[config.mk]
export PLATFORM = ihp-sg13g2
export DESIGN_NAME = ula_seq
export DESIGN_NICKNAME = d
export VERILOG_FILES = /design/src/rtl/ula_pkg.sv /design/src/rtl/ula_iter.sv /design/src/rtl/ula_seq.sv
export SDC_FILE = /design/constraint.sdc
export NUM_CORES = 1
export LEC_CHECK = 0
export BUFFER_PORTS_ARGS = -buffer_cell sg13g2_buf_2
export CAP_MARGIN = 20
export CORE_UTILIZATION = 65
export CTS_CLUSTER_SIZE = 4
export DETAILED_ROUTE_END_ITERATION = 7
export PLACE_DENSITY_LB_ADDON = 0.05
export SYNTH_ARGS = -nofsm -noshare
export SYNTH_HDL_FRONTEND = slang
export SYNTH_SLANG_ARGS = --single-unit
[constraint.sdc]
create_clock -name clock -period 6.9 [get_ports clock]
set_clock_uncertainty 0.2 [all_clocks]
set_input_delay 1.725 -clock clock [delete_from_list [all_inputs] [get_ports clock]]
set_output_delay 1.725 -clock clock [all_outputs]
set_load 0.01 [all_outputs]
[src/rtl/ula_pkg.sv]
// Shared constants for the sequential ULA: default width, op codes, FSM encoding.
package ula_pkg;

  localparam int WIDTH_DEF = 8;

  localparam logic [2:0] OP_ADD = 3'b000;
  localparam logic [2:0] OP_SUB = 3'b001;
  localparam logic [2:0] OP_AND = 3'b010;
  localparam logic [2:0] OP_OR  = 3'b011;
  localparam logic [2:0] OP_XOR = 3'b100;
  localparam logic [2:0] OP_NOT = 3'b101;
  localparam logic [2:0] OP_MUL = 3'b110;
  localparam logic [2:0] OP_DIV = 3'b111;

  localparam logic [1:0] ST_IDLE = 2'd0;
  localparam logic [1:0] ST_CALC = 2'd1;
  localparam logic [1:0] ST_DONE = 2'd2;

endpackage

[src/rtl/ula_iter.sv]
// Iterative MUL/DIV datapath: one shift-add or restoring-subtract step per clock.
// hi_q holds the partial product (MUL) or remainder (DIV); lo_q holds the
// multiplier being shifted out (MUL) or the dividend/quotient shift register (DIV).
// result_next/flag_next show the value after the current step so the owner can
// register the final answer on the same edge that performs the last step.
module ula_iter #(
  parameter int WIDTH = 8
) (
  input  logic             clock,
  input  logic             reset,
  input  logic             load,
  input  logic             is_div,
  input  logic             step_en,
  input  logic [WIDTH-1:0] a,
  input  logic [WIDTH-1:0] b,
  output logic             last,
  output logic [WIDTH-1:0] result_next,
  output logic             flag_next
);

  localparam int CNT_W = $clog2(WIDTH + 1);

  logic [CNT_W-1:0] cnt;
  logic             mode_div;
  logic [WIDTH-1:0] hi_q;
  logic [WIDTH-1:0] lo_q;
  logic [WIDTH-1:0] opnd_q;
  logic [WIDTH-1:0] hi_d;
  logic [WIDTH-1:0] lo_d;
  logic [WIDTH:0]   mul_sum;
  logic [WIDTH:0]   div_shift;
  logic [WIDTH:0]   div_diff;
  logic             div_zero;

  // Next-step values for the selected algorithm.
  always_comb begin
    hi_d      = hi_q;
    lo_d      = lo_q;
    mul_sum   = '0;
    div_shift = '0;
    div_diff  = '0;
    if (mode_div) begin
      div_shift = {hi_q, lo_q[WIDTH-1]};
      div_diff  = div_shift - {1'b0, opnd_q};
      if (!div_diff[WIDTH]) begin
        hi_d = div_diff[WIDTH-1:0];
        lo_d = {lo_q[WIDTH-2:0], 1'b1};
      end else begin
        hi_d = div_shift[WIDTH-1:0];
        lo_d = {lo_q[WIDTH-2:0], 1'b0};
      end
    end else begin
      mul_sum = {1'b0, hi_q} + (lo_q[0] ? {1'b0, opnd_q} : '0);
      hi_d    = mul_sum[WIDTH:1];
      lo_d    = {mul_sum[0], lo_q[WIDTH-1:1]};
    end
  end

  assign div_zero    = (opnd_q == '0);
  assign last        = (cnt == CNT_W'(WIDTH - 1));
  assign result_next = (mode_div && div_zero) ? '1 : lo_d;
  assign flag_next   = mode_div ? div_zero : (hi_d != '0);

  // Operand capture on load, one algorithm step per clock while enabled.
  always_ff @(posedge clock or posedge reset) begin
    if (reset) begin
      cnt      <= '0;
      mode_div <= 1'b0;
      hi_q     <= '0;
      lo_q     <= '0;
      opnd_q   <= '0;
    end else if (load) begin
      cnt      <= '0;
      mode_div <= is_div;
      hi_q     <= '0;
      lo_q     <= is_div ? a : b;
      opnd_q   <= is_div ? b : a;
    end else if (step_en) begin
      cnt  <= cnt + CNT_W'(1);
      hi_q <= hi_d;
      lo_q <= lo_d;
    end
  end

endmodule

[src/rtl/ula_seq.sv]
// Sequential ULA: single-cycle logic/arith ops, iterative MUL/DIV via ula_iter.
// Handshake: start is sampled only in IDLE; an accepted request produces exactly
// one done pulse (state DONE) with ula_result/carry/zero updated on the edge
// entering DONE. start seen in CALC or DONE is dropped, never queued.
module ula_seq
  import ula_pkg::*;
#(
  parameter int WIDTH = WIDTH_DEF
) (
  input  logic             clock,
  input  logic             reset,
  input  logic [WIDTH-1:0] a,
  input  logic [WIDTH-1:0] b,
  input  logic [2:0]       op,
  input  logic             start,
  output logic [WIDTH-1:0] ula_result,
  output logic             carry,
  output logic             zero,
  output logic             busy,
  output logic             done,
  output logic [1:0]       fsm_state
);

  logic [1:0]       state;
  logic             is_iter_op;
  logic             iter_load;
  logic             iter_last;
  logic [WIDTH-1:0] iter_result;
  logic             iter_flag;
  logic [WIDTH:0]   sum_ext;
  logic [WIDTH-1:0] alu_res;
  logic             alu_c;

  assign is_iter_op = (op == OP_MUL) || (op == OP_DIV);
  assign iter_load  = (state == ST_IDLE) && start && is_iter_op;
  assign busy       = (state == ST_CALC);
  assign done       = (state == ST_DONE);
  assign fsm_state  = state;

  ula_iter #(.WIDTH(WIDTH)) u_iter (
    .clock       (clock),
    .reset       (reset),
    .load        (iter_load),
    .is_div      (op == OP_DIV),
    .step_en     (state == ST_CALC),
    .a           (a),
    .b           (b),
    .last        (iter_last),
    .result_next (iter_result),
    .flag_next   (iter_flag)
  );

  // Single-cycle operations straight from the live inputs.
  always_comb begin
    sum_ext = '0;
    alu_res = '0;
    alu_c   = 1'b0;
    case (op)
      OP_ADD: begin
        sum_ext = {1'b0, a} + {1'b0, b};
        alu_res = sum_ext[WIDTH-1:0];
        alu_c   = sum_ext[WIDTH];
      end
      OP_SUB: begin
        sum_ext = {1'b0, a} - {1'b0, b};
        alu_res = sum_ext[WIDTH-1:0];
        alu_c   = sum_ext[WIDTH];
      end
      OP_AND:  alu_res = a & b;
      OP_OR:   alu_res = a | b;
      OP_XOR:  alu_res = a ^ b;
      OP_NOT:  alu_res = ~a;
      default: alu_res = '0;
    endcase
  end

  // FSM plus result registers, which only load on the edge entering DONE.
  always_ff @(posedge clock or posedge reset) begin
    if (reset) begin
      state      <= ST_IDLE;
      ula_result <= '0;
      carry      <= 1'b0;
      zero       <= 1'b1;
    end else begin
      case (state)
        ST_IDLE: begin
          if (start) begin
            if (is_iter_op) begin
              state <= ST_CALC;
            end else begin
              state      <= ST_DONE;
              ula_result <= alu_res;
              carry      <= alu_c;
              zero       <= (alu_res == '0);
            end
          end
        end
        ST_CALC: begin
          if (iter_last) begin
            state      <= ST_DONE;
            ula_result <= iter_result;
            carry      <= iter_flag;
            zero       <= (iter_result == '0);
          end
        end
        ST_DONE: state <= ST_IDLE;
        default: state <= ST_IDLE;
      endcase
    end
  end

endmodule
; ---- Word-level counts from Yosys, hierarchy flattened
; Cells that the tools add are included.
[totals]
reg_bits = 41
latchBits = 0
ram_bits = 0
romBits = 0
in_bits = 22
output_inout_bits = 14
elab_cells = 78
mem_count = 0
[classes]
add_sub_neg = 5
mul = 0
n_div = 0
magnitude_cmp = 0
eq_ne = 13
n_shift = 0
muxes = 33
bitwise = 4
n_reduce_logical = 14
[ops]
columns = op, count
row1 = 2-to-1 mux 8 bit, 14
row2 = one-hot mux 8 bit (6 select lines), 1
row3 = zero test 8 bit, 3
row4 = one-hot mux 8 bit (2 select lines), 1
row5 = == test 3 bit (second input constant), 4
row6 = adder 8 x 8 -> 9 bit, 1
row7 = adder 8 x 9 -> 9 bit, 1
row8 = subtractor 8 x 8 -> 9 bit, 1
row9 = subtractor 9 x 8 -> 9 bit, 1
row10 = bitwise AND 8 bit, 1
row11 = 2-to-1 mux 1 bit, 8
row12 = 2-to-1 mux 4 bit, 2
row13 = NOT 8 bit, 1
row14 = OR 8 bit, 1
row15 = nonzero test 8 bit, 1
row16 = bitwise XOR 8 bit, 1
row17 = == test 3 x 2 -> 1 bit (second input constant), 2
row18 = 2-to-1 mux 2 bit, 3
row19 = one-hot mux 1 bit (2 select lines), 3
row20 = adder 4 x 1 -> 4 bit (second input constant), 1
row21 = == test 4 x 3 -> 1 bit (second input constant), 1
row22 = != test 2 bit (second input constant), 2
row23 = one-hot mux 2 bit (2 select lines), 1
row24 = AND reduction 4 bit, 1
row25 = 10 further kinds, 13

; ---- Depth between registers and ports, before layout
[logic_depth]
depth_word = 7
ltp_mapped = 12
depth_no_buf = 10

; ---- By module
; Synthesis repeated with hierarchy kept, for this count alone.
[hier_totals]
hier_cells = 682
area_unflattened_um2 = 8285.8
[modules_own_cells]
columns = module, instances, cells_each, area_per_inst_um2, seq_area_each_um2
row1 = ula_iter, 1, 355, 4670.1, 1420.7
row2 = ula_seq, 1, 327, 3615.8, 587.9

; ---- Least setup slack after synthesis
; No wires, ideal clock.
[synth_path]
path_kind = input port to flip-flop
from = input b[1]
to = register zero
setup_time_ns = 0.142
t_arrival_ns = 3.220
t_required_ns = 6.558
setup_slack_ns = 3.338
cell_stages = 12
path_buffers = 2
path_cell_list = buf_4 a21o_1 a221oi_1 nor2_2 a221oi_1 nand3_1 buf_4 o21ai_1 mux2_1 nand2b_1 a221oi_1 a221oi_1
[synth_between]
elab_chain_cells = 6
elab_cells_between_ends = 10
classes_between = add/sub (2) / mux (4) / bitwise (3) / reduce/logical (1)
[synth_lines]
columns = item, line
row1 = start: declaration, ula_seq.sv:13  ; input logic [WIDTH-1:0] b,
row2 = subtractor 8 x 8 -> 9 bit (tied with other cells), ula_seq.sv:65  ; sum_ext = {1'b0, a} - {1'b0, b};
row3 = one-hot mux 8 bit (6 select lines) (*), ula_seq.sv:58  ; case (op)
row4 = zero test 8 bit (*), ula_seq.sv:94  ; zero <= (alu_res == '0);
row5 = 2-to-1 mux 1 bit (*), ula_seq.sv:88  ; if (is_iter_op) begin
row6 = 2-to-1 mux 1 bit (*), ula_seq.sv:87  ; if (start) begin
row7 = one-hot mux 1 bit (2 select lines) (*), ula_seq.sv:85  ; case (state)
row8 = end signal: assignment, ula_seq.sv:94
row9 = end signal: assignment, ula_seq.sv:103  ; zero <= (iter_result == '0);
row10 = end: declaration, ula_seq.sv:18  ; output logic zero,
; Every way passes the cells marked *; elsewhere a longest branch is shown, timed or not. The select of a mux whose other input is x is not followed.
; A chain may end at the register's enable or synchronous reset.

; ---- Worst setup path in the final report
[layout_path]
from = input a[2]
to = register zero
[layout_between]
elab_chain_cells = 6
elab_cells_between_ends = 11
classes_between = add/sub (2) / mux (4) / bitwise (4) / reduce/logical (1)
[layout_lines]
columns = item, line
row1 = start: declaration, ula_seq.sv:12  ; input logic [WIDTH-1:0] a,
row2 = subtractor 8 x 8 -> 9 bit (tied with other cells), ula_seq.sv:65
row3 = one-hot mux 8 bit (6 select lines) (*), ula_seq.sv:58
row4 = zero test 8 bit (*), ula_seq.sv:94
row5 = 2-to-1 mux 1 bit (*), ula_seq.sv:88
row6 = 2-to-1 mux 1 bit (*), ula_seq.sv:87
row7 = one-hot mux 1 bit (2 select lines) (*), ula_seq.sv:85
; Marked as above.

==> impl_metrics.csv <==
group,metric,value,unit
run_status,status,"finished, final reports clean",
synth,yosys_warnings,1,
power_and_ir_drop,p_total,1.33,mW
place,placed_cell_area,8190,um^2
synth,yosys_register_bits,41,
clock_network,htreeDepth,3,
setup_path,arrival,3.69,ns
sta,min_period,3.80,ns
setup_path,end_kind,"flop",
sta,tightest_slew,0.530,ns
hold_path,min_from,"ula_result[4]$_DFFE_PP0P_",
floorplan,io_pins,36,
synth,ys_dominant_reg_cell,"dfrbpq_1",
sta,setup_ws,3.10,ns
place,dpl.hpwl,13.9,mm
hold_path,hold_end,"ula_result[4]$_DFFE_PP0P_",
global_route,busiest_layer,"Metal2",
routing,wl_metal4,1.51,mm
clock_network,cts_resized,0,
clock_network,cts_sinks,41,
power_and_ir_drop,seqPwrFrac,40.8,%
synth,synthCells,651,
clock_network,cts_tree,"done",
sta,timing.fmax,0.263,GHz
power_and_ir_drop,p_leak,279,nW
routing,wl_metal2,9.18,mm
routing,remaining_drc_errors,0,
setup_path,worst-r2r-cell-count,10,
power_and_ir_drop,ir_drop,10000,uV
clock_network,path_clk_slew,0.04,ns
global_route,antenna_found_initial,0,
setup_path,crit_fanout,6,
cells_and_area,layout_commonest_cell,"o21ai_1",
sta,report.final.slew_viol_count,0,
synth,seq_area_frac_synth,24.7,%
power_and_ir_drop,p_clk_share,8.1,%
place,placedCellCount,680,
clock_network,insertion_delay,0.23,ns
routing,avgViaCountPerCell,7.12,
sta,finalHoldViolCount,0,
clock_network,clock_path_buffers,2,
setup_path,r2r_setup_slack,4.27,ns
sta,whs,0.119,ns
synth,synth_fp_nets,673,
power_and_ir_drop,powerDensity,159,nW/um^2
global_route,track_usage,11.0,%
routing,route.metal3.wl,6.64,mm
setup_path,cp-start-kind,"input pin",
floorplan,core-area,12200,um^2
cells_and_area,diodes,0,
sta,rsz0062_at_grt,"no",
cells_and_area,drive_gt1_share,8.62,%
floorplan,die_w,147,um
power_and_ir_drop,switchingPower,0.522,mW
global_route,overflow,0,
global_route,grtUsagemetal2,31.7,%
global_route,use_metal4,0.558,%
cells_and_area,fin_area,8360,um^2
clock_network,cts_inserted_buffers,9,
routing,routed_wl,17.3,mm
routing,first_pass_iters,5,
place,preCtsSetupSlack,2.90,ns
routing,postRouteAntennaNets,0,
run,maxCapViolCount,0,
global_route,grt_max_degree,9,
setup_path,rr_endpoint,"carry$_DFFE_PP0P_",
place,gp_congestion,0.487,
floorplan,die_area,21600,um^2
global_route,use_metal3,14.1,%
synth,avgSynthCellArea,12.5,um^2
floorplan,die_h,147,um
sta,timing.setup.tns,0,ns
cells_and_area,area_growth,2.63,%
routing,drt_iter0_drc,452,
hold_path,hold_path_class,"flop to flop",
global_route,grt_pass1_wl,28.0,mm
clock_network,hold_buffers,0,
power_and_ir_drop,p_int,0.804,mW
sta,final-setup-viol-count,0,
setup_path,criticalPathCategory,"input pin to flop",
hold_path,whs_path_depth,1,
synth,netlist_area,8150,um^2
cells_and_area,fin_util,68.5,%
floorplan,taps,0,
sta,drv_fanout,0,
floorplan,start_util,66.8,%
cells_and_area,final-instance-count-excl-fill,696,
sta,fin_crit_sh,55.1,%
synth,netlist-cell-type-count,42,
clock_network,cts_setup_buffers,0,
place,io_buffers,35,
sta,max_slew_margin,78.9,%
setup_path,regToRegStartpoint,"u_iter.hi_q[0]$_DFFE_PP0P_",
cells_and_area,nNetsFinal,713,
power_and_ir_drop,comb_power_share,51.1,%
routing,wl_per_cell,24.9,um
clock_network,cts_root_buf,"buf_4",
floorplan,rows,29,
routing,vias,4958,
cells_and_area,layout_common_cells,"o21ai_1, nor2_1, nand2_1",
global_route,grt_pass1_vias,4540,
power_and_ir_drop,swShare,39.4,%
setup_path,worstPathRequired,6.79,ns
-- area by class of cell --
type / instances / area (um^2)
multi-input cells: 515 / 5260
clock buffers: 9 / 131
repair buffers: 92 / 731
inverters: 32 / 191
fillers: 632 / 3840
flip-flops and latches: 41 / 2010
clock inverters: 7 / 38.1
-- worst max-delay path: stages --
cell and delay (ns):
buf_2 0.07, buf_1 0.12, a21o_1 0.12, a221oi_1 0.26, nor2_2 0.15, a221oi_1 0.15, nand3_1 0.26, o21ai_1 0.26
mux2_1 0.21, nand2b_1 0.08, a221oi_1 0.17, a221oi_1 0.12
-- synthesized netlist by cell type, types with 4 or more instances --
cell type,instances,area (um^2)
nand3_1,28,254
and4_1,7,102
nand2b_1,15,136
buf_2,7,63.5
xnor2_1,25,363
mux2_1,28,508
inv_1,29,158
dfrbpq_1,41,2010
nor3_1,19,172
buf_4,8,116
a21oi_1,39,354
and3_1,4,50.8
nor4_1,8,87.1
nor2_1,71,515
o21ai_1,83,753
or3_1,4,50.8
buf_1,41,298
a22oi_1,23,250
nand2_1,58,421
a21o_1,12,152
a221oi_1,20,290
nor2b_1,11,99.8
buf_8,5,118
xor2_1,11,160
nand4_1,9,98.0
or2_1,6,54.4
and2_1,19,172
-- state kept, by name (all words and copies together), names as in the netlist --
register	count
carry	1
fsm_state	2
u_iter.cnt	4
u_iter.hi_q	8
u_iter.lo_q	8
u_iter.mode_div	1
u_iter.opnd_q	8
ula_result	8
zero	1
-- cell families after synthesis --
logic type             after synthesis  synth area share (%)
AND/OR/NAND/NOR                    272                  29.4
AO/OA/AOI/OAI                      178                  22.3
buffers and inverters               95                  10.8
flip-flops                          41                  24.7
XOR/XNOR                            36                  6.41
multiplexers                        29                  6.48
-- power by group through the flow --
stage               Combinational (mW)  Clock (mW)  Sequential, mW
global route                     0.740       0.117           0.554
CTS                              0.668       0.109           0.541
finish                           0.677       0.108           0.541
global placement                 0.639           0           0.542
detailed placement               0.663           0           0.545
floorplan                        0.578           0           0.510
-- how the worst max path moves through the flow --
stage / cells past startpoint / endpoint / slack (ns) / start
finish: 12 / zero$_DFFE_PP1P_ / 3.10 / a[2]
global route: 12 / zero$_DFFE_PP1P_ / 3.00 / a[2]
detailed placement: 12 / zero$_DFFE_PP1P_ / 2.90 / a[2]
CTS: 12 / zero$_DFFE_PP1P_ / 3.15 / a[2]
floorplan: 12 / zero$_DFFE_PP1P_ / 3.34 / b[1]
global placement: 12 / zero$_DFFE_PP1P_ / 3.00 / a[2]
-- layer usage --
layer	part of all wire, %	vias up
Metal5	0	-
Metal4	8.7	0
Metal2	53	2298
Metal1	-	2376
Metal3	38	284
(Power assumes the default switching activity.)
